==> config.mk <==
export PLATFORM = ihp-sg13g2
export DESIGN_NAME = execute_stage
export DESIGN_NICKNAME = d
export VERILOG_FILES = /design/src/rtl/y86_pkg.sv /design/src/rtl/y86_alu.sv /design/src/rtl/execute_stage.sv
export SDC_FILE = /design/constraint.sdc
export NUM_CORES = 1
export LEC_CHECK = 0
export ABC_AREA = 1
export BUFFER_PORTS_ARGS = -buffer_cell sg13g2_buf_2
export CORE_ASPECT_RATIO = 1.75
export CORE_UTILIZATION = 45
export DETAILED_ROUTE_END_ITERATION = 6
export PLACE_DENSITY = 0.67
export SYNTH_ARGS = -nofsm -noshare
export SYNTH_HDL_FRONTEND = slang
export SYNTH_SLANG_ARGS = --single-unit
==> constraint.sdc <==
create_clock -name clk -period 7.24 [get_ports clk]
set_input_delay 2.172 -clock clk [delete_from_list [all_inputs] [get_ports clk]]
set_output_delay 2.172 -clock clk [all_outputs]
set_load 0.1 [all_outputs]
==> src/rtl/y86_pkg.sv <==
// Shared Y86-64 encodings: instruction codes, ALU functions, condition codes,
// status codes and the pipeline-register bubble values.
package y86_pkg;

    typedef enum logic [3:0] {
        I_HALT   = 4'h0,
        I_NOP    = 4'h1,
        I_CMOVXX = 4'h2,
        I_IRMOVQ = 4'h3,
        I_RMMOVQ = 4'h4,
        I_MRMOVQ = 4'h5,
        I_OPQ    = 4'h6,
        I_JXX    = 4'h7,
        I_CALL   = 4'h8,
        I_RET    = 4'h9,
        I_PUSHQ  = 4'hA,
        I_POPQ   = 4'hB
    } icode_e;

    typedef enum logic [1:0] {
        ALU_ADD = 2'd0,
        ALU_SUB = 2'd1,
        ALU_AND = 2'd2,
        ALU_XOR = 2'd3
    } alu_fun_e;

    typedef enum logic [3:0] {
        C_YES = 4'd0,
        C_LE  = 4'd1,
        C_L   = 4'd2,
        C_E   = 4'd3,
        C_NE  = 4'd4,
        C_GE  = 4'd5,
        C_G   = 4'd6
    } cond_e;

    typedef enum logic [2:0] {
        STAT_AOK = 3'd1,
        STAT_HLT = 3'd2,
        STAT_ADR = 3'd3,
        STAT_INS = 3'd4
    } stat_e;

    localparam logic [3:0] RNONE        = 4'hF;
    localparam logic [2:0] BUBBLE_STAT  = STAT_AOK;
    localparam logic [3:0] BUBBLE_ICODE = I_NOP;
    localparam logic [3:0] BUBBLE_IFUN  = 4'h0;
    localparam logic [2:0] CC_RESET     = 3'b100;

    // cc is packed {ZF,SF,OF}
    function automatic logic cond_eval(input logic [3:0] ifun, input logic [2:0] cc);
        logic zf, sf, of;
        {zf, sf, of} = cc;
        case (ifun)
            C_YES:   cond_eval = 1'b1;
            C_LE:    cond_eval = (sf ^ of) | zf;
            C_L:     cond_eval = sf ^ of;
            C_E:     cond_eval = zf;
            C_NE:    cond_eval = !zf;
            C_GE:    cond_eval = !(sf ^ of);
            C_G:     cond_eval = !(sf ^ of) & !zf;
            default: cond_eval = 1'b0;
        endcase
    endfunction

endpackage

==> src/rtl/y86_alu.sv <==
// Combinational Y86-64 ALU; sub computes b - a. Flags are {ZF,SF,OF}.
module y86_alu
    import y86_pkg::*;
#(
    parameter int W = 64
) (
    input  logic [W-1:0] alu_a_i,
    input  logic [W-1:0] alu_b_i,
    input  logic [1:0]   fun_i,
    output logic [W-1:0] result_o,
    output logic [2:0]   flags_o
);

    logic [W-1:0] res;
    logic         of;

    always_comb begin
        res = '0;
        of  = 1'b0;
        case (fun_i)
            ALU_ADD: begin
                res = alu_b_i + alu_a_i;
                of  = (alu_a_i[W-1] == alu_b_i[W-1]) && (res[W-1] != alu_a_i[W-1]);
            end
            ALU_SUB: begin
                res = alu_b_i - alu_a_i;
                of  = (alu_a_i[W-1] != alu_b_i[W-1]) && (res[W-1] != alu_b_i[W-1]);
            end
            ALU_AND: res = alu_b_i & alu_a_i;
            default: res = alu_b_i ^ alu_a_i;
        endcase
    end

    assign result_o = res;
    assign flags_o  = {(res == '0), res[W-1], of};

endmodule

==> src/rtl/execute_stage.sv <==
// Y86-64 execute stage: E pipeline register, ALU, condition codes and the
// M pipeline register, with combinational forwarding outputs.
module execute_stage
    import y86_pkg::*;
#(
    parameter int W = 64
) (
    input  logic         clk,
    input  logic         rst_n,
    input  logic [2:0]   d_stat,
    input  logic [3:0]   d_iCode,
    input  logic [3:0]   d_iFun,
    input  logic [W-1:0] d_valC,
    input  logic [W-1:0] d_valA,
    input  logic [W-1:0] d_valB,
    input  logic [3:0]   d_dstE,
    input  logic [3:0]   d_dstM,
    input  logic         e_stall,
    input  logic         e_bubble,
    input  logic         m_bubble,
    input  logic         m_exc,
    input  logic         w_exc,
    output logic [W-1:0] e_valE,
    output logic [3:0]   e_dstE,
    output logic         e_Cnd,
    output logic [2:0]   M_stat,
    output logic [3:0]   M_iCode,
    output logic         M_Cnd,
    output logic [W-1:0] M_valE,
    output logic [W-1:0] M_valA,
    output logic [3:0]   M_dstE,
    output logic [3:0]   M_dstM,
    output logic [2:0]   cc_out
);

    localparam logic [W-1:0] EIGHT = W'(8);

    logic [2:0]   E_stat_q,  E_stat_d;
    logic [3:0]   E_iCode_q, E_iCode_d;
    logic [3:0]   E_iFun_q,  E_iFun_d;
    logic [W-1:0] E_valC_q,  E_valC_d;
    logic [W-1:0] E_valA_q,  E_valA_d;
    logic [W-1:0] E_valB_q,  E_valB_d;
    logic [3:0]   E_dstE_q,  E_dstE_d;
    logic [3:0]   E_dstM_q,  E_dstM_d;

    logic [2:0]   M_stat_q,  M_stat_d;
    logic [3:0]   M_iCode_q, M_iCode_d;
    logic         M_Cnd_q,   M_Cnd_d;
    logic [W-1:0] M_valE_q,  M_valE_d;
    logic [W-1:0] M_valA_q,  M_valA_d;
    logic [3:0]   M_dstE_q,  M_dstE_d;
    logic [3:0]   M_dstM_q,  M_dstM_d;

    logic [2:0]   cc_q, cc_d;
    logic [W-1:0] alu_a, alu_b, alu_res;
    logic [1:0]   alu_fun;
    logic [2:0]   alu_flags;
    logic         cnd;

    always_comb begin
        E_stat_d  = E_stat_q;
        E_iCode_d = E_iCode_q;
        E_iFun_d  = E_iFun_q;
        E_valC_d  = E_valC_q;
        E_valA_d  = E_valA_q;
        E_valB_d  = E_valB_q;
        E_dstE_d  = E_dstE_q;
        E_dstM_d  = E_dstM_q;
        if (e_bubble) begin
            E_stat_d  = BUBBLE_STAT;
            E_iCode_d = BUBBLE_ICODE;
            E_iFun_d  = BUBBLE_IFUN;
            E_valC_d  = '0;
            E_valA_d  = '0;
            E_valB_d  = '0;
            E_dstE_d  = RNONE;
            E_dstM_d  = RNONE;
        end else if (!e_stall) begin
            E_stat_d  = d_stat;
            E_iCode_d = d_iCode;
            E_iFun_d  = d_iFun;
            E_valC_d  = d_valC;
            E_valA_d  = d_valA;
            E_valB_d  = d_valB;
            E_dstE_d  = d_dstE;
            E_dstM_d  = d_dstM;
        end
    end

    always_comb begin
        alu_a = '0;
        alu_b = '0;
        case (E_iCode_q)
            I_OPQ, I_CMOVXX:            alu_a = E_valA_q;
            I_IRMOVQ, I_RMMOVQ, I_MRMOVQ: alu_a = E_valC_q;
            I_CALL, I_PUSHQ:            alu_a = '0 - EIGHT;
            I_RET, I_POPQ:              alu_a = EIGHT;
            default:                    alu_a = '0;
        endcase
        case (E_iCode_q)
            I_RMMOVQ, I_MRMOVQ, I_OPQ, I_CALL, I_RET, I_PUSHQ, I_POPQ: alu_b = E_valB_q;
            default:                                                  alu_b = '0;
        endcase
    end

    assign alu_fun = (E_iCode_q == I_OPQ) ? E_iFun_q[1:0] : ALU_ADD;

    y86_alu #(.W(W)) u_alu (
        .alu_a_i  (alu_a),
        .alu_b_i  (alu_b),
        .fun_i    (alu_fun),
        .result_o (alu_res),
        .flags_o  (alu_flags)
    );

    // Cnd reads the pre-update CC so a following jXX/cmov sees flags written at this edge.
    assign cnd    = ((E_iCode_q == I_JXX) || (E_iCode_q == I_CMOVXX)) ? cond_eval(E_iFun_q, cc_q) : 1'b0;
    assign e_Cnd  = cnd;
    assign e_valE = alu_res;
    assign e_dstE = ((E_iCode_q == I_CMOVXX) && !cnd) ? RNONE : E_dstE_q;

    always_comb begin
        cc_d = cc_q;
        if ((E_iCode_q == I_OPQ) && !m_exc && !w_exc) cc_d = alu_flags;
    end

    always_comb begin
        M_stat_d  = E_stat_q;
        M_iCode_d = E_iCode_q;
        M_Cnd_d   = cnd;
        M_valE_d  = alu_res;
        M_valA_d  = E_valA_q;
        M_dstE_d  = e_dstE;
        M_dstM_d  = E_dstM_q;
        if (m_bubble) begin
            M_stat_d  = BUBBLE_STAT;
            M_iCode_d = BUBBLE_ICODE;
            M_Cnd_d   = 1'b0;
            M_valE_d  = '0;
            M_valA_d  = '0;
            M_dstE_d  = RNONE;
            M_dstM_d  = RNONE;
        end
    end

    always_ff @(posedge clk) begin
        if (!rst_n) begin
            E_stat_q  <= BUBBLE_STAT;
            E_iCode_q <= BUBBLE_ICODE;
            E_iFun_q  <= BUBBLE_IFUN;
            E_valC_q  <= '0;
            E_valA_q  <= '0;
            E_valB_q  <= '0;
            E_dstE_q  <= RNONE;
            E_dstM_q  <= RNONE;
            M_stat_q  <= BUBBLE_STAT;
            M_iCode_q <= BUBBLE_ICODE;
            M_Cnd_q   <= 1'b0;
            M_valE_q  <= '0;
            M_valA_q  <= '0;
            M_dstE_q  <= RNONE;
            M_dstM_q  <= RNONE;
            cc_q      <= CC_RESET;
        end else begin
            E_stat_q  <= E_stat_d;
            E_iCode_q <= E_iCode_d;
            E_iFun_q  <= E_iFun_d;
            E_valC_q  <= E_valC_d;
            E_valA_q  <= E_valA_d;
            E_valB_q  <= E_valB_d;
            E_dstE_q  <= E_dstE_d;
            E_dstM_q  <= E_dstM_d;
            M_stat_q  <= M_stat_d;
            M_iCode_q <= M_iCode_d;
            M_Cnd_q   <= M_Cnd_d;
            M_valE_q  <= M_valE_d;
            M_valA_q  <= M_valA_d;
            M_dstE_q  <= M_dstE_d;
            M_dstM_q  <= M_dstM_d;
            cc_q      <= cc_d;
        end
    end

    assign M_stat  = M_stat_q;
    assign M_iCode = M_iCode_q;
    assign M_Cnd   = M_Cnd_q;
    assign M_valE  = M_valE_q;
    assign M_valA  = M_valA_q;
    assign M_dstE  = M_dstE_q;
    assign M_dstM  = M_dstM_q;
    assign cc_out  = cc_q;

endmodule

==> ihp-sg13g2_excerpts/config.mk <==
# From ihp-sg13g2/config.mk (excerpt)
# A value set with ?= is a default, which the design's own settings replace.
export DONT_USE_CELLS += \
sg13g2_lgcp_1 \
sg13g2_sighold \
sg13g2_slgcp_1 \
sg13g2_dfrbp_2
export MIN_ROUTING_LAYER    ?= Metal2
export MAX_ROUTING_LAYER    ?= Metal5
==> ihp-sg13g2_excerpts/tech.lef <==
# From ihp-sg13g2/lef/sg13g2_tech.lef (excerpt)
LAYER Metal2
  TYPE ROUTING ;
  DIRECTION VERTICAL ;
  PITCH 0.48 ;
  WIDTH 0.20 ;
END Metal2
LAYER Metal3
  TYPE ROUTING ;
  DIRECTION HORIZONTAL ;
  PITCH 0.42 ;
  WIDTH 0.20 ;
END Metal3
LAYER Metal4
  TYPE ROUTING ;
  DIRECTION VERTICAL ;
  PITCH 0.48 ;
  WIDTH 0.20 ;
END Metal4
LAYER Metal5
  TYPE ROUTING ;
  DIRECTION HORIZONTAL ;
  PITCH 0.42 ;
  WIDTH 0.20 ;
END Metal5
# From ihp-sg13g2/lef/sg13g2_stdcell.lef (excerpt)
SITE CoreSite
  CLASS CORE ;
  SIZE 0.48 BY 3.78 ;
END CoreSite
==> ihp-sg13g2_excerpts/setRC.tcl <==
# From ihp-sg13g2/setRC.tcl (excerpt)
# kohm/um and pF/um, for estimates until the routed wires are extracted.
set_layer_rc -layer Metal2 -resistance 2.53519E-03 -capacitance 1.69121E-04
set_layer_rc -layer Metal3 -resistance 1.54329E-03 -capacitance 1.82832E-04
set_layer_rc -layer Metal4 -resistance 6.31424E-04 -capacitance 1.66454E-04
set_layer_rc -layer Metal5 -resistance 6.84051E-04 -capacitance 8.57431E-05
set_wire_rc -signal -resistance 2.07259E-03 -capacitance 1.73072E-04
set_wire_rc -clock -resistance 2.48603E-03 -capacitance 1.44812E-04
==> ihp-sg13g2_excerpts/cells.lib <==
/* An excerpt, not the whole library; the values are those that the flow read. It holds, for a
   selection of cell families, the type with the most total area after synthesis of the first run.
   Some cells of the worst setup path after layout of the first run are included. Delay tables are
   given for some arcs of that path. The other tables are samples, cut to their first index points.
   Other cells, attributes and tables are omitted. */
/* ihp-sg13g2/lib/sg13g2_stdcell_typ_1p20V_25C.lib */
library (sg13g2_stdcell_typ_1p20V_25C) {
  delay_model : table_lookup;
  capacitive_load_unit (1,pf);
  leakage_power_unit : "1pW";
  time_unit : "1ns";
  voltage_unit : "1V";
  input_threshold_pct_fall : 50;
  input_threshold_pct_rise : 50;
  nom_temperature : 25;
  nom_voltage : 1.2;
  output_threshold_pct_fall : 50;
  output_threshold_pct_rise : 50;
  slew_lower_threshold_pct_fall : 20;
  slew_lower_threshold_pct_rise : 20;
  slew_upper_threshold_pct_fall : 80;
  slew_upper_threshold_pct_rise : 80;
  operating_conditions (sg13g2_stdcell_typ_1p20V_25C) {
    process : 1;
    temperature : 25;
    voltage : 1.2;
  }
  lu_table_template (TIMING_DELAY_7x7ds1) {
    variable_1 : input_net_transition;
    variable_2 : total_output_net_capacitance;
  }
  power_lut_template (passive_POWER_7x1ds1) {
    variable_1 : input_transition_time;
  }
  cell (sg13g2_a21oi_1) {
    area : 9.072;
    cell_leakage_power : 114.477;
    pin (Y) {
      direction : "output";
      function : "!((A1*A2)+B1)";
    }
    pin (A1) {
      direction : "input";
      capacitance : 0.00301392;
    }
    pin (A2) {
      direction : "input";
      capacitance : 0.00304949;
    }
    pin (B1) {
      direction : "input";
      capacitance : 0.00287829;
    }
  }
  cell (sg13g2_dfrbpq_1) {
    area : 48.9888;
    cell_leakage_power : 510.516;
    pin (Q) {
      direction : "output";
      function : "IQ";
      timing () {
        related_pin : "CLK";
        timing_sense : non_unate;
        timing_type : rising_edge;
        cell_fall (TIMING_DELAY_7x7ds1) {
          index_1 ("0.0186, 0.0966, 0.174, 0.3294, 0.6408, 1.263, 2.5074");
          index_2 ("0.001, 0.0234, 0.039, 0.0648, 0.108, 0.18, 0.3");
          values ( \
            "0.154285, 0.209118, 0.243731, 0.300859, 0.396453, 0.555453, 0.820278", \
            "0.191894, 0.246853, 0.281603, 0.338701, 0.434144, 0.593605, 0.857955", \
            "0.217177, 0.272107, 0.306819, 0.363899, 0.459339, 0.618299, 0.883161", \
            "0.253708, 0.308658, 0.343414, 0.400468, 0.495945, 0.654813, 0.919667", \
            "0.304544, 0.359502, 0.394272, 0.451322, 0.546755, 0.705678, 0.97054", \
            "0.373717, 0.428682, 0.463415, 0.520528, 0.615938, 0.774976, 1.03977", \
            "0.460282, 0.51517, 0.549932, 0.607023, 0.702482, 0.861511, 1.12629" \
          );
        }
      }
    }
    pin (CLK) {
      direction : "input";
      capacitance : 0.00276968;
      internal_power () {
        rise_power (passive_POWER_7x1ds1) {
          index_1 ("0.0186, 0.0966");
          values ( \
            "0.0110468, 0.0106605" \
          );
        }
      }
    }
    pin (D) {
      direction : "input";
      capacitance : 0.00141962;
    }
    pin (RESET_B) {
      direction : "input";
      capacitance : 0.00508666;
    }
    ff (IQ,IQN) {
      clear : "RESET_B'";
      clocked_on : "CLK";
      next_state : "D";
    }
  }
  cell (sg13g2_inv_1) {
    area : 5.4432;
    cell_leakage_power : 63.0032;
    pin (Y) {
      direction : "output";
      function : "!(A)";
    }
    pin (A) {
      direction : "input";
      capacitance : 0.00286745;
    }
  }
  cell (sg13g2_nand2_2) {
    area : 10.8864;
    cell_leakage_power : 160.595;
    pin (Y) {
      direction : "output";
      function : "!(A*B)";
    }
    pin (A) {
      direction : "input";
      capacitance : 0.00559162;
    }
    pin (B) {
      direction : "input";
      capacitance : 0.00571313;
    }
  }
  cell (sg13g2_nor3_1) {
    area : 9.072;
    pin (Y) {
      direction : "output";
      function : "!(A+B+C)";
      timing () {
        related_pin : "C";
        timing_sense : negative_unate;
        timing_type : combinational;
        cell_rise (TIMING_DELAY_7x7ds1) {
          index_1 ("0.0186, 0.0966, 0.174, 0.3294, 0.6408, 1.263, 2.5074");
          index_2 ("0.001, 0.0234, 0.039, 0.0648, 0.108, 0.18, 0.3");
          values ( \
            "0.05497, 0.255903, 0.392517, 0.618077, 0.995398, 1.62475, 2.67217", \
            "0.079928, 0.28532, 0.42247, 0.648649, 1.02742, 1.6559, 2.70405", \
            "0.0963977, 0.315647, 0.452484, 0.678887, 1.0568, 1.68655, 2.73439", \
            "0.11943, 0.375461, 0.516709, 0.74326, 1.12112, 1.75048, 2.79877", \
            "0.152682, 0.473243, 0.633798, 0.873176, 1.25466, 1.88333, 2.93113", \
            "0.200094, 0.611651, 0.809913, 1.09075, 1.50509, 2.14683, 3.19143", \
            "0.268871, 0.802406, 1.05985, 1.41127, 1.91209, 2.6306, 3.7215" \
          );
        }
      }
    }
    pin (A) {
      direction : "input";
      capacitance : 0.00301098;
    }
    pin (B) {
      direction : "input";
      capacitance : 0.00302226;
    }
    pin (C) {
      direction : "input";
      capacitance : 0.00289876;
    }
  }
  cell (sg13g2_o21ai_1) {
    area : 9.072;
    cell_leakage_power : 126.64;
    pin (Y) {
      direction : "output";
      function : "!((A1+A2)*B1)";
    }
    pin (A1) {
      direction : "input";
      capacitance : 0.00337155;
    }
    pin (A2) {
      direction : "input";
      capacitance : 0.0033406;
    }
    pin (B1) {
      direction : "input";
      capacitance : 0.00320963;
    }
  }
}
# Word level (Yosys, flattened, before mapping)
# Index checks and enable logic that the tools add are counted.
dict set report op_classes {
  addsub 2
  n_eq_ne 22
  n_mux 8
  bitwise 6
  reduce_logical 21
}
# cell count
set ops {}
lappend ops {{64-bit case mux with 4 select lines} 1}
lappend ops {{64-bit case mux with 3 select lines} 1}
lappend ops {{64-bit adder} 1}
lappend ops {{64-bit AND} 1}
lappend ops {{64-bit logical NOT} 1}
lappend ops {{64-bit 2-to-1 mux} 1}
lappend ops {{64-bit subtractor} 1}
lappend ops {{64-bit bitwise XOR} 1}
lappend ops {{4-bit by 3-bit equality test with 1-bit output (second input constant)} 7}
lappend ops {{4-bit by 2-bit equality test with 1-bit output (second input constant)} 4}
lappend ops {{4-bit equality test (second input constant)} 4}
lappend ops {{2-bit OR reduction} 5}
lappend ops {{1-bit case mux with 7 select lines} 1}
lappend ops {{7-bit OR reduction} 1}
lappend ops {{1-bit logical AND} 5}
lappend ops {{1-bit logical NOT} 5}
lappend ops {{4-bit by 1-bit equality test with 1-bit output (second input constant)} 1}
lappend ops {{4-bit logical NOT} 1}
lappend ops {{4-bit 2-to-1 mux} 1}
lappend ops {{1-bit != test} 3}
lappend ops {{3-bit OR reduction} 1}
lappend ops {{2-bit by 1-bit equality test with 1-bit output (second input constant)} 1}
lappend ops {{2-bit equality test (second input constant)} 1}
lappend ops {{2-bit logical NOT} 1}
lappend ops {{other kinds (9)} 9}
dict set report totals {
  ff_bits 358
  input_bits 218
  out_inout_bits 216
  wordCells 75
}

# Longest topological paths before layout
# Gate-level depths: netlist of the first run.
dict set report logic_depth {
  ltp_word 8
  mapped_depth 65
  mapped_depth_nobuf 64
}

# Modules after synthesis
# A second synthesis of the first run with hierarchy kept.
dict set report unflattened {
  hier_cells 3222
  area_unflattened_um2 41927.3
}
# module instances cells_per_inst area_each_um2 seq_area_each_um2
set by_module_without_submodules {}
lappend by_module_without_submodules {execute_stage 1 1561 27288.5 17538.0}
lappend by_module_without_submodules {y86_alu 1 1661 14638.8 0.0}

# Worst setup path after synthesis of the first run
# OpenSTA, ideal clock, no wires.
dict set report synth_timing {
  kind {register -> output}
  startpoint {register E_iCode_q[0]}
  endpoint {output port e_valE[62]}
  arrival_time_ns 3.885
  required_time_ns 5.068
  slack_ns 1.183
  path_stages_with_launch 57
  path_buffers 3
  path_cell_list {dfrbpq_1 buf_16 nand2_2 nand2_2 and2_2 buf_8 nand2_2 nand3_1 buf_4 nand2b_2 nand2_2 nand3_1 nand2_2 nand3_1 nand2_2 nand2_2 nand2_2 nand3_1 (+21 left out) nand2_2 nand2_2 nand3_1 nand2_2 nand2_2 nand2_2 nand2_2 nand2_2 nand2_2 nand2_2 nand2_2 nand2_2 nand2_2 nand2_2 nand2_1 nand2_2 nor2_1 o21ai_1}
}
dict set report synth_via {
  elab_chain_cells 5
  elab_cells_between_ends 25
  classes_between {add/sub (2); eq/ne (11); mux (4); bitwise (2); reduce/logical (6)}
}
# element line
set synth_lines {}
lappend synth_lines {{start: declaration} execute_stage.sv:39} ;# logic [3:0] E_iCode_q, E_iCode_d;
lappend synth_lines {{start signal: assignment} execute_stage.sv:167} ;# E_iCode_q <= E_iCode_d;
lappend synth_lines {{4-bit by 3-bit equality test with 1-bit output, or another cell as far along} {execute_stage.sv:94, execute_stage.sv:101}}
lappend synth_lines {{3-bit OR reduction, or another cell as far along} execute_stage.sv:94} ;# case (E_iCode_q)
lappend synth_lines {{64-bit case mux with 4 select lines / 64-bit 2-to-1 mux (equally long branches)} {execute_stage.sv:94, execute_stage.sv:101}}
lappend synth_lines {{64-bit subtractor, or another cell as far along} y86_alu.sv:26} ;# res = alu_b_i - alu_a_i;
lappend synth_lines {{64-bit case mux with 3 select lines (*)} y86_alu.sv:20} ;# case (fun_i)
lappend synth_lines {{end: declaration} execute_stage.sv:23} ;# output logic [W-1:0] e_valE,
# Every way passes the cells marked *; elsewhere a longest branch is shown, timed or not.

# Worst setup path in the final report of the first run
dict set report layout_timing {
  startpoint {register E_iCode_q[0]}
  endpoint {output port e_valE[63]}
}
# Same word-level chain as after synthesis.

# Use of the excerpt's cells after synthesis of the first run
# cell count area_um2
set synth_cell_usage {}
lappend synth_cell_usage {dfrbpq_1 358 17538.0}
lappend synth_cell_usage {a21oi_1 446 4046.1}
lappend synth_cell_usage {o21ai_1 355 3220.6}
lappend synth_cell_usage {nand2_2 216 2351.5}
lappend synth_cell_usage {inv_1 428 2329.7}
lappend synth_cell_usage {nor3_1 59 535.2}
lappend synth_cell_usage {{types not in the excerpt (30)} 1241 11938.1}
lappend synth_cell_usage {total 3103 41959.2}

# Worst setup path after layout of the first run, arc by arc
# Loads are pin plus wire capacitance. Wire resistance can move a delay away from a plain table lookup.
dict set report layout_path_start {
  kind {register -> output}
  launch_clock_arrival_ns 0.2805
}
# cell arc edges input_wire_delay_ns in_slew_ns fanout output_load_pF cell_delay_ns t_out_ns
set layout_path_arcs {}
lappend layout_path_arcs {dfrbpq_1 CLK->Q rise->fall 0.0000 0.0249 5 0.0326 0.2326 0.5130}
lappend layout_path_arcs {nand2_2 A->Y fall->rise 0.0002 0.1054 3 0.0166 0.0716 0.5849}
lappend layout_path_arcs {nand2_2 A->Y rise->fall 0.0001 0.0568 4 0.0159 0.0740 0.6591}
lappend layout_path_arcs {and2_2 B->X fall->fall 0.0002 0.0628 8 0.0476 0.1622 0.8214}
lappend layout_path_arcs {buf_2 A->X fall->fall 0.0006 0.0840 8 0.0448 0.1504 0.9725}
lappend layout_path_arcs {buf_1 A->X fall->fall 0.0014 0.0820 8 0.0430 0.1789 1.1528}
lappend layout_path_arcs {a221oi_1 B1->Y fall->rise 0.0005 0.1382 2 0.0132 0.2455 1.3988}
lappend layout_path_arcs {inv_1 A->Y rise->fall 0.0002 0.2250 2 0.0072 0.0863 1.4854}
lappend layout_path_arcs {nor3_1 C->Y fall->rise 0.0000 0.0614 3 0.0135 0.1818 1.6672}
lappend layout_path_arcs {inv_1 A->Y rise->fall 0.0001 0.2010 1 0.0062 0.0778 1.7451}
lappend layout_path_arcs {nand2_2 A->Y fall->rise 0.0000 0.0546 6 0.0228 0.0658 1.8109}
lappend layout_path_arcs {inv_1 A->Y rise->fall 0.0002 0.0676 2 0.0079 0.0533 1.8644}
lappend layout_path_arcs {{(+31 left out)} - - - - - - - -}
lappend layout_path_arcs {nand2_2 A->Y rise->fall 0.0001 0.0474 1 0.0066 0.0487 3.6704}
lappend layout_path_arcs {nand2_2 A->Y fall->rise 0.0001 0.0378 3 0.0157 0.0481 3.7185}
lappend layout_path_arcs {nand2_2 A->Y rise->fall 0.0002 0.0529 1 0.0062 0.0494 3.7680}
lappend layout_path_arcs {nand2_2 A->Y fall->rise 0.0000 0.0369 4 0.0277 0.0664 3.8344}
lappend layout_path_arcs {nand2_2 A->Y rise->fall 0.0009 0.0767 3 0.0116 0.0702 3.9055}
lappend layout_path_arcs {nand3_1 A->Y fall->rise 0.0001 0.0540 1 0.0063 0.0536 3.9592}
lappend layout_path_arcs {inv_2 A->Y rise->fall 0.0000 0.0664 2 0.0080 0.0387 3.9979}
lappend layout_path_arcs {o21ai_1 A2->Y fall->rise 0.0000 0.0257 1 0.0041 0.0833 4.0812}
lappend layout_path_arcs {nand3_1 A->Y rise->fall 0.0000 0.0892 1 0.0064 0.1023 4.1836}
lappend layout_path_arcs {nor2_2 B->Y fall->rise 0.0000 0.0840 4 0.0279 0.1411 4.3247}
lappend layout_path_arcs {inv_1 A->Y rise->fall 0.0004 0.1330 1 0.0042 0.0574 4.3825}
lappend layout_path_arcs {buf_2 A->X fall->fall 0.0000 0.0387 1 0.1025 0.1937 4.5763}
dict set report layout_capture {
  arrival_time_ns 4.5776
  required_time_ns 5.0680
  slack_ns 0.4904
}

==> impl_metrics.env, run 1 <==
export IMPL_status="complete, no violations"
export IMPL_rr_startpoint="E_iCode_q[1]"
export IMPL_synth_ff_type="dfrbpq_1"
export IMPL_finalSetupViolCount=0
export IMPL_antenna_found_initial=0
export IMPL_dpl_cell_area_sq_mm=0.0475
export IMPL_start_util=0.455
export IMPL_syn_area_per_cell_sq_um=13.5
export IMPL_yosysTopAreaCell="dfrbpq_1"
export IMPL_antenna_cells=0
export IMPL_htreeDepth=3
export IMPL_cp_startpoint="E_iCode_q[0]"
export IMPL_yosys_warnings=1
export IMPL_p_per_area_mw_per_mm2=101
export IMPL_cts_tree="done"
export IMPL_port_buffers=433
export IMPL_grt_pass1_wl_mm=165
export IMPL_drive_gt1_frac=0.205
export IMPL_worst_slew_pin_slew_ps=522
export IMPL_end_kind="primary output"
export IMPL_period_share=0.932
export IMPL_dp_hpwl_mm=98.2
export IMPL_cts_hold_fix_buffers=0
export IMPL_wl_mm=115
export IMPL_dieArea_sq_mm=0.117
export IMPL_grt_usage=0.126
export IMPL_crit_type="flop to primary output"
export IMPL_cp_start_kind="flop"
export IMPL_worstPathMaxFanout=8
export IMPL_hold_viol=0
export IMPL_layout_common_cells="a21oi_1 (446), buf_2 (442), inv_1 (428)"
export IMPL_worstHoldPathType="flop to flop"
export IMPL_fmax_mhz=148
export IMPL_period_needed_ps=6750
export IMPL_cap_viol_max_count=0
export IMPL_cts_sinks=358
export IMPL_via_per_inst=5.74
export IMPL_metal4_length_mm=7.92
export IMPL_syn_to_final_growth_pct=19.5
export IMPL_slew_violations=0
export IMPL_die_w_microns=266
export IMPL_io_pins=434
export IMPL_irDropWorstVdd_mv=1.75
export IMPL_cts_max_path_buffers=3
export IMPL_cp_arrival_ps=4580
export IMPL_relSlewSlack=0.792
export IMPL_skew_ps=10.6
export IMPL_ant_nets=0
export IMPL_synth_seq_cells=358
export IMPL_power_leakage_nw=2850
export IMPL_wl_metal3_mm=44.0
export IMPL_synth_area_sq_mm=0.0420
export IMPL_rsz0062_at_grt="no"
export IMPL_n_tap_cell=0
export IMPL_yosysSeqAreaShare=0.418
export IMPL_final_common_cell="a21oi_1"
export IMPL_drv_fanout=0
export IMPL_overflow=0
export IMPL_slowest_stage="a221oi_1"
export IMPL_cts_buffers=54
export IMPL_drcViolationCount=0
export IMPL_core_sq_mm=0.0923
export IMPL_finalWeightedCongestion=0.558
export IMPL_yosysUniqueCellTypes=36
export IMPL_final_util=0.543
export IMPL_nNetsFinal=4195
export IMPL_final_area_sq_mm=0.0501
export IMPL_grt_max_degree=9
export IMPL_insertion_delay_ps=290
export IMPL_wl_metal2_mm=63.2
export IMPL_die_h_microns=439
export IMPL_finalSetupTns_ps=0
export IMPL_drt_pre_antenna_iters=5
export IMPL_dr_first_iter_drc_count=1829
export IMPL_cts_root_buf="buf_16"
export IMPL_cp_required_ps=5070
export IMPL_synthTopCellsByArea="dfrbpq_1 (42%), a21oi_1 (9.6%), o21ai_1 (7.7%), nand2_2 (5.6%), inv_1 (5.6%)"
export IMPL_max_stage_delay_ps=250
export IMPL_synth_top_area_frac=0.418
export IMPL_hold_start="E_stat_q[2]"
export IMPL_syn_inst=3103
export IMPL_clkTransAtPathRegs_ps=20
export IMPL_grt_pass1_vias=21400
export IMPL_num_rows=106
export IMPL_wire_per_inst_microns=28.9
export IMPL_crit_top_cell="nand2_2"
export IMPL_vias=22800
==> worst max-delay path, delay by kind of cell (launching register included) <==
kind            cells  cell delay, ps
compound gates      2             330
buf+inv             8             840
flops               1             230
simple gates       44            2890
==> sequential cells by signal (all words and copies together) (netlist names), 4 cells and up <==
name / flops
E_dstE_q: 4
E_dstM_q: 4
E_iCode_q: 4
E_iFun_q: 4
E_valA_q: 64
E_valB_q: 64
E_valC_q: 64
M_dstE: 4
M_dstM: 4
M_iCode: 4
M_valA: 64
M_valE: 64
==> synthesized netlist by cell type (33+ instances only) <==
master,n
nand2_2,216
buf_1,129
nor2b_1,122
nand2_1,244
nor2_1,275
and2_1,33
a21oi_1,446
o21ai_1,355
inv_1,428
nand3_1,121
a221oi_1,63
nor3_1,59
dfrbpq_1,358
==> per-stage QoR <==
stage               power, mW  worst slack (ps)  instances  hold slack (ps)
CTS                      5.08               317       3976              272
global route             5.21              25.9       3979              277
finish                   5.08               490       3979              271
floorplan                3.17              1180       3460              258
detailed placement       3.32               719       3918              264
global placement         3.32               802       3918              262
==> logic make-up after synthesis <==
logic type,count (synthesis),share of synthesized area
xor+xnor,25,0.00865
simple gates,1177,0.248
other cells,1,0.000173
flops,358,0.418
buf+inv,650,0.122
compound gates,892,0.203
==> per-layer routing <==
layer / share of wire / up-vias / global-route usage
Metal3: 0.38 / 800 / 0.169
Metal4: 0.069 / 4 / 0.00976
Metal5: 0.00032 / - / 0
Metal1: - / 11800 / -
Metal2: 0.55 / 10200 / 0.343
==> worst paths after layout <==
path | cells after the start | slack, ps | end
setup / recovery | 54 | 490 | e_valE[63]
setup reg to reg | 36 | 1960 | cc_out[2]
hold reg to reg | 1 | 270 | M_stat[2]
hold / removal | 1 | 270 | M_stat[2]
==> power breakdown <==
part	internal, mW	switching (mW)
Combinational	0.161	0.386
Sequential	2.74	0.0233
Clock	1.15	0.622
==> final cells by class <==
cell class / instances / area [sq um]
fillers: 5552 / 42200
multi-input cells: 2094 / 19300
flip-flops and latches: 358 / 17500
repair buffers: 649 / 5510
tie cells: 358 / 2600
inverters: 462 / 2590
clock buffers: 57 / 2590
clock inverters: 1 / 7.26
==> what timing repair did <==
item                                    in CTS  in global routing
setup buffers                                0                  3
endpoints found under the setup margin       0                  6
resized for setup                            0                  3
No activity file was read; power rests on OpenSTA's default activity.
==> run 2, diff against run 1 <==
MAX_ROUTING_LAYER = Metal4   (was default)
RECOVER_POWER = 100   (was default)
==> impl_metrics.env, run 2 (synthesized netlist as in run 1, its figures left out) <==
export IMPL_metal4_length_mm=7.95
export IMPL_start_util=0.455
export IMPL_cp_num_buf_inv=3
export IMPL_nNetsFinal=4195
export IMPL_num_rows=106
export IMPL_cts_buffers=54
export IMPL_wl_metal3_mm=44.0
export IMPL_rr_startpoint="E_iCode_q[1]"
export IMPL_fmax_mhz=148
export IMPL_final_area_sq_mm=0.0497
export IMPL_p_per_area_mw_per_mm2=102
export IMPL_crit_type="flop to primary output"
export IMPL_switching_share=0.203
export IMPL_relSlewSlack=0.791
export IMPL_grt_pass1_wl_mm=165
export IMPL_final_common_cell="a21oi_1"
export IMPL_cp_start_kind="flop"
export IMPL_dp_hpwl_mm=98.2
export IMPL_finalSetupTns_ps=0
export IMPL_final_util=0.538
export IMPL_slowest_stage="buf_2"
export IMPL_skew_ps=10.5
export IMPL_cp_required_ps=5070
export IMPL_insertion_delay_ps=290
export IMPL_crit_top_cell="nand2_2"
export IMPL_finalWeightedCongestion=0.698
export IMPL_drcViolationCount=0
export IMPL_clkTransAtPathRegs_ps=30
export IMPL_dpl_cell_area_sq_mm=0.0475
export IMPL_r2r_setup_slack_ps=1960
export IMPL_endpoint="e_valE[62]"
export IMPL_switching_power_mw=1.03
export IMPL_combPwrFrac=0.106
export IMPL_antenna_found_initial=0
export IMPL_worstPathMaxFanout=8
export IMPL_cp_num_cells=52
export IMPL_crit_family="simple AND/OR/NAND/NOR gates"
export IMPL_end_kind="primary output"
export IMPL_n_tap_cell=0
export IMPL_syn_to_final_growth_pct=18.4
export IMPL_dieArea_sq_mm=0.117
export IMPL_ant_nets=0
export IMPL_irDropWorstVdd_mv=1.70
export IMPL_status="complete, no violations"
export IMPL_max_stage_delay_ps=270
export IMPL_slew_violations=0
export IMPL_drive_gt1_frac=0.150
export IMPL_wl_mm=115
export IMPL_dr_first_iter_drc_count=1803
export IMPL_cts_max_path_buffers=3
export IMPL_worst_slew_pin_slew_ps=523
export IMPL_wl_metal2_mm=63.1
export IMPL_period_share=0.932
export IMPL_r2r_cells=36
export IMPL_die_w_microns=266
export IMPL_cp_startpoint="E_iCode_q[0]"
export IMPL_power_internal_mw=4.04
export IMPL_pre_cts_ws_ps=719
export IMPL_drv_fanout=0
export IMPL_grt_usage=0.174
export IMPL_wire_per_inst_microns=28.9
export IMPL_power_leakage_nw=2850
export IMPL_grt_max_degree=9
export IMPL_overflow=0
export IMPL_via_per_inst=5.73
export IMPL_cap_viol_max_count=0
export IMPL_rsz0062_at_grt="no"
export IMPL_layout_common_cells="a21oi_1 (447), inv_1 (430), buf_1 (413)"
export IMPL_cts_sinks=358
export IMPL_dp_cells=3918
export IMPL_antenna_cells=0
export IMPL_io_pins=434
export IMPL_core_sq_mm=0.0923
export IMPL_cts_root_buf="buf_16"
export IMPL_vias=22800
export IMPL_setup_ws_ps=495
export IMPL_hold_viol=0
export IMPL_cts_tree="done"
export IMPL_power_frac_seq=0.545
export IMPL_die_h_microns=439
export IMPL_period_needed_ps=6740
export IMPL_finalSetupViolCount=0
export IMPL_p_clk_frac=0.349
export IMPL_worstHoldPathType="flop to flop"
export IMPL_grt_pass1_vias=21500
export IMPL_port_buffers=433
export IMPL_cp_arrival_ps=4570
export IMPL_fin_cells=3979
export IMPL_drt_pre_antenna_iters=5
export IMPL_r2r_end="cc_out[2]"
export IMPL_htreeDepth=3
run 2: changes by cell type in the layout (fill, tap and decap cells not counted), moves of 2 or more:
cell | previous run | this run
buf_1 | 207 | 413
buf_2 | 442 | 236
nand2_1 | 244 | 252
nand2_2 | 216 | 208
inv_1 | 428 | 430
inv_2 | 31 | 29
run 2: stage by stage:
stage               power [mW]  hold slack, ps
floorplan                 3.17             258
global placement          3.32             262
detailed placement        3.32             264
CTS                       5.08             272
global route              5.21             277
finish                    5.06             271
run 2: what timing repair did:
| action | 4_1_cts | 5_1_grt |
|---|---|---|
| endpoints found under the setup margin | 0 | 7 |
| hold buffers | 0 | 0 |
| setup buffers | 0 | 3 |
| gates resized for setup | 0 | 3 |
run 2: layer usage:
layer | vias to the layer above | part of all wire | global-route usage
Metal5 | - | 0 | -
Metal4 | 0 | 0.069 | 0.0112
Metal3 | 825 | 0.38 | 0.169
Metal2 | 10200 | 0.55 | 0.342
Metal1 | 11800 | - | -
run 2: power by group through the flow:
| stage | logic [mW] | clock network, mW | registers (mW) |
|---|---|---|---|
| 6_report | 0.539 | 1.77 | 2.76 |
| 5_1_grt | 0.593 | 1.85 | 2.76 |
| 4_1_cts | 0.541 | 1.78 | 2.76 |
| 3_5_place_dp | 0.539 | 0 | 2.78 |
| 3_3_place_gp | 0.536 | 0 | 2.78 |
| 2_1_floorplan | 0.364 | 0 | 2.81 |
run 2: worst min path at each step:
stage | slack [ps] | endpoint | cells after the start | startpoint
after CTS | 270 | M_stat[2] | 1 | E_stat_q[2]
after floorplan | 260 | M_stat[1] | 1 | E_stat_q[1]
after global routing | 280 | M_stat[2] | 1 | E_stat_q[2]
final | 270 | M_stat[2] | 1 | E_stat_q[2]
after detailed placement | 260 | M_stat[2] | 1 | E_stat_q[2]
after global placement | 260 | M_stat[2] | 1 | E_stat_q[2]
run 2: area by class of cell:
type	count	area [sq um]
Tie cell	358	2600
Timing Repair Buffer	649	5140
Multi-Input combinational cell	2094	19200
Clock inverter	1	7.26
Fill cell	5621	42600
Clock buffer	57	2590
Sequential cell	358	17500
Inverter	462	2590
run 2: worst reg2reg max path: cells and delay by family (launching register included):
kind | cells | stage delay, ps
and+or+nand+nor | 28 | 3690
DFF | 1 | 210
buffers and inverters | 5 | 570
AOI/OAI and AO/OA | 3 | 690
==> run 3, diff against run 2 <==
PLACE_DENSITY = 0.73   (was 0.67)
SETUP_SLACK_MARGIN = 0.5   (was default)
==> impl_metrics.env, run 3 (synthesized netlist as in run 1, its figures left out) <==
export IMPL_layout_common_cells="buf_1 (451), a21oi_1 (446), inv_1 (425)"
export IMPL_dpl_cell_area_sq_mm=0.0475
export IMPL_finalWeightedCongestion=0.716
export IMPL_worst_slew_pin_slew_ps=627
export IMPL_crit_type="flop to primary output"
export IMPL_drcViolationCount=0
export IMPL_skew_ps=14.6
export IMPL_cts_root_buf="buf_16"
export IMPL_fmax_mhz=149
export IMPL_grt_usage=0.173
export IMPL_pre_cts_ws_ps=784
export IMPL_crit_top_cell="nand2_2"
export IMPL_drt_pre_antenna_iters=5
export IMPL_antenna_cells=0
export IMPL_insertion_delay_ps=290
export IMPL_antenna_found_initial=1
export IMPL_start_util=0.455
export IMPL_vias=23700
export IMPL_drv_fanout=0
export IMPL_n_tap_cell=0
export IMPL_core_sq_mm=0.0923
export IMPL_io_pins=434
export IMPL_irDropWorstVdd_mv=3.36
export IMPL_worstPathMaxFanout=5
export IMPL_rsz0062_at_grt="yes"
export IMPL_drive_gt1_frac=0.168
export IMPL_nFillCells=5571
export IMPL_nNetsFinal=4294
export IMPL_grt_use_metal3=0.166
export IMPL_cts_tree="done"
export IMPL_die_h_microns=439
export IMPL_ant_nets=0
export IMPL_wl_mm=116
export IMPL_grt_pass1_wl_mm=165
export IMPL_overflow=0
export IMPL_grt_busiest_layer="Metal2"
export IMPL_via_per_inst=5.82
export IMPL_grt_pass1_vias=21500
export IMPL_final_common_cell="buf_1"
export IMPL_port_buffers=433
export IMPL_p_per_area_mw_per_mm2=100
export IMPL_finalSetupViolCount=0
export IMPL_num_rows=106
export IMPL_worstHoldPathType="flop to flop"
export IMPL_wire_per_inst_microns=28.4
export IMPL_syn_to_final_growth_pct=21.1
export IMPL_cp_arrival_ps=4520
export IMPL_power_leakage_nw=2800
export IMPL_cts_sinks=358
export IMPL_relSlewSlack=0.750
export IMPL_grt_max_degree=9
export IMPL_dieArea_sq_mm=0.117
export IMPL_period_needed_ps=6690
export IMPL_dp_hpwl_mm=97.0
export IMPL_final_area_sq_mm=0.0508
export IMPL_slowest_stage="nor3_1"
export IMPL_cp_start_kind="flop"
export IMPL_cts_buffers=54
export IMPL_status="complete, no violations"
export IMPL_die_w_microns=266
export IMPL_cap_viol_max_count=0
export IMPL_clkTransAtPathRegs_ps=20
export IMPL_htreeDepth=3
export IMPL_cp_required_ps=5070
export IMPL_dr_first_iter_drc_count=1935
export IMPL_slew_violations=0
export IMPL_finalSetupTns_ps=0
export IMPL_hold_viol=0
export IMPL_grtUsagemetal2=0.345
export IMPL_grtUsagemetal4=0.00835
export IMPL_cts_max_path_buffers=3
export IMPL_max_stage_delay_ps=310
export IMPL_setup_ws_ps=549
export IMPL_end_kind="primary output"
export IMPL_cts_hold_fix_buffers=0
export IMPL_period_share=0.924
## run 3: where the power goes
part	switching, mW	internal [mW]	total (mW)
Clock	0.613	1.14	1.76
Sequential	0.0232	2.74	2.76
Combinational	0.396	0.176	0.573
## run 3: critical path, delay by kind of cell (launching register included)
family,cells,cell delay (ps)
flip-flops,1,200
AND/OR/NAND/NOR,57,3580
buffers and inverters,5,440
## run 3: worst paths after layout
kind | from | end | slack [ps] | depth (start not counted)
max reg2reg | E_iCode_q[1] | cc_out[2] | 1710 | 37
min | E_stat_q[1] | M_stat[1] | 280 | 1
min reg2reg | E_stat_q[1] | M_stat[1] | 280 | 1
max | E_iCode_q[1] | e_valE[63] | 550 | 62
## run 3: area by class of cell
| class | count | area (sq um) | area share |
|---|---|---|---|
| Multi-Input combinational cell | 2094 | 19300 | 0.380 |
| Sequential cell | 358 | 17500 | 0.345 |
| Timing Repair Buffer | 748 | 6160 | 0.121 |
| Inverter | 462 | 2600 | 0.0512 |
| Tie cell | 358 | 2600 | 0.0511 |
| Clock buffer | 57 | 2590 | 0.0509 |
| Clock inverter | 1 | 7.26 | 0.000143 |
## run 3: what timing repair did
item,4_1_cts,5_1_grt
setup buffers,0,97
pin swaps,0,22
setup endpoints to repair,6,19
resized for setup,6,48
## run 3: metal layers
layer	routed length [microns]	up-vias
Metal1	-	12000
Metal2	62400	10700
Metal3	43600	1116
Metal4	9880	0
Metal5	0	-
## run 3: through the flow
stage	util	hold WS (ps)	std cells	power (mW)
floorplan	-	258	3460	3.17
global placement	0.515	269	3923	3.31
detailed placement	0.515	269	3923	3.32
CTS	0.543	267	3981	5.07
global route	0.551	281	4078	5.23
finish	0.551	278	4078	5.09
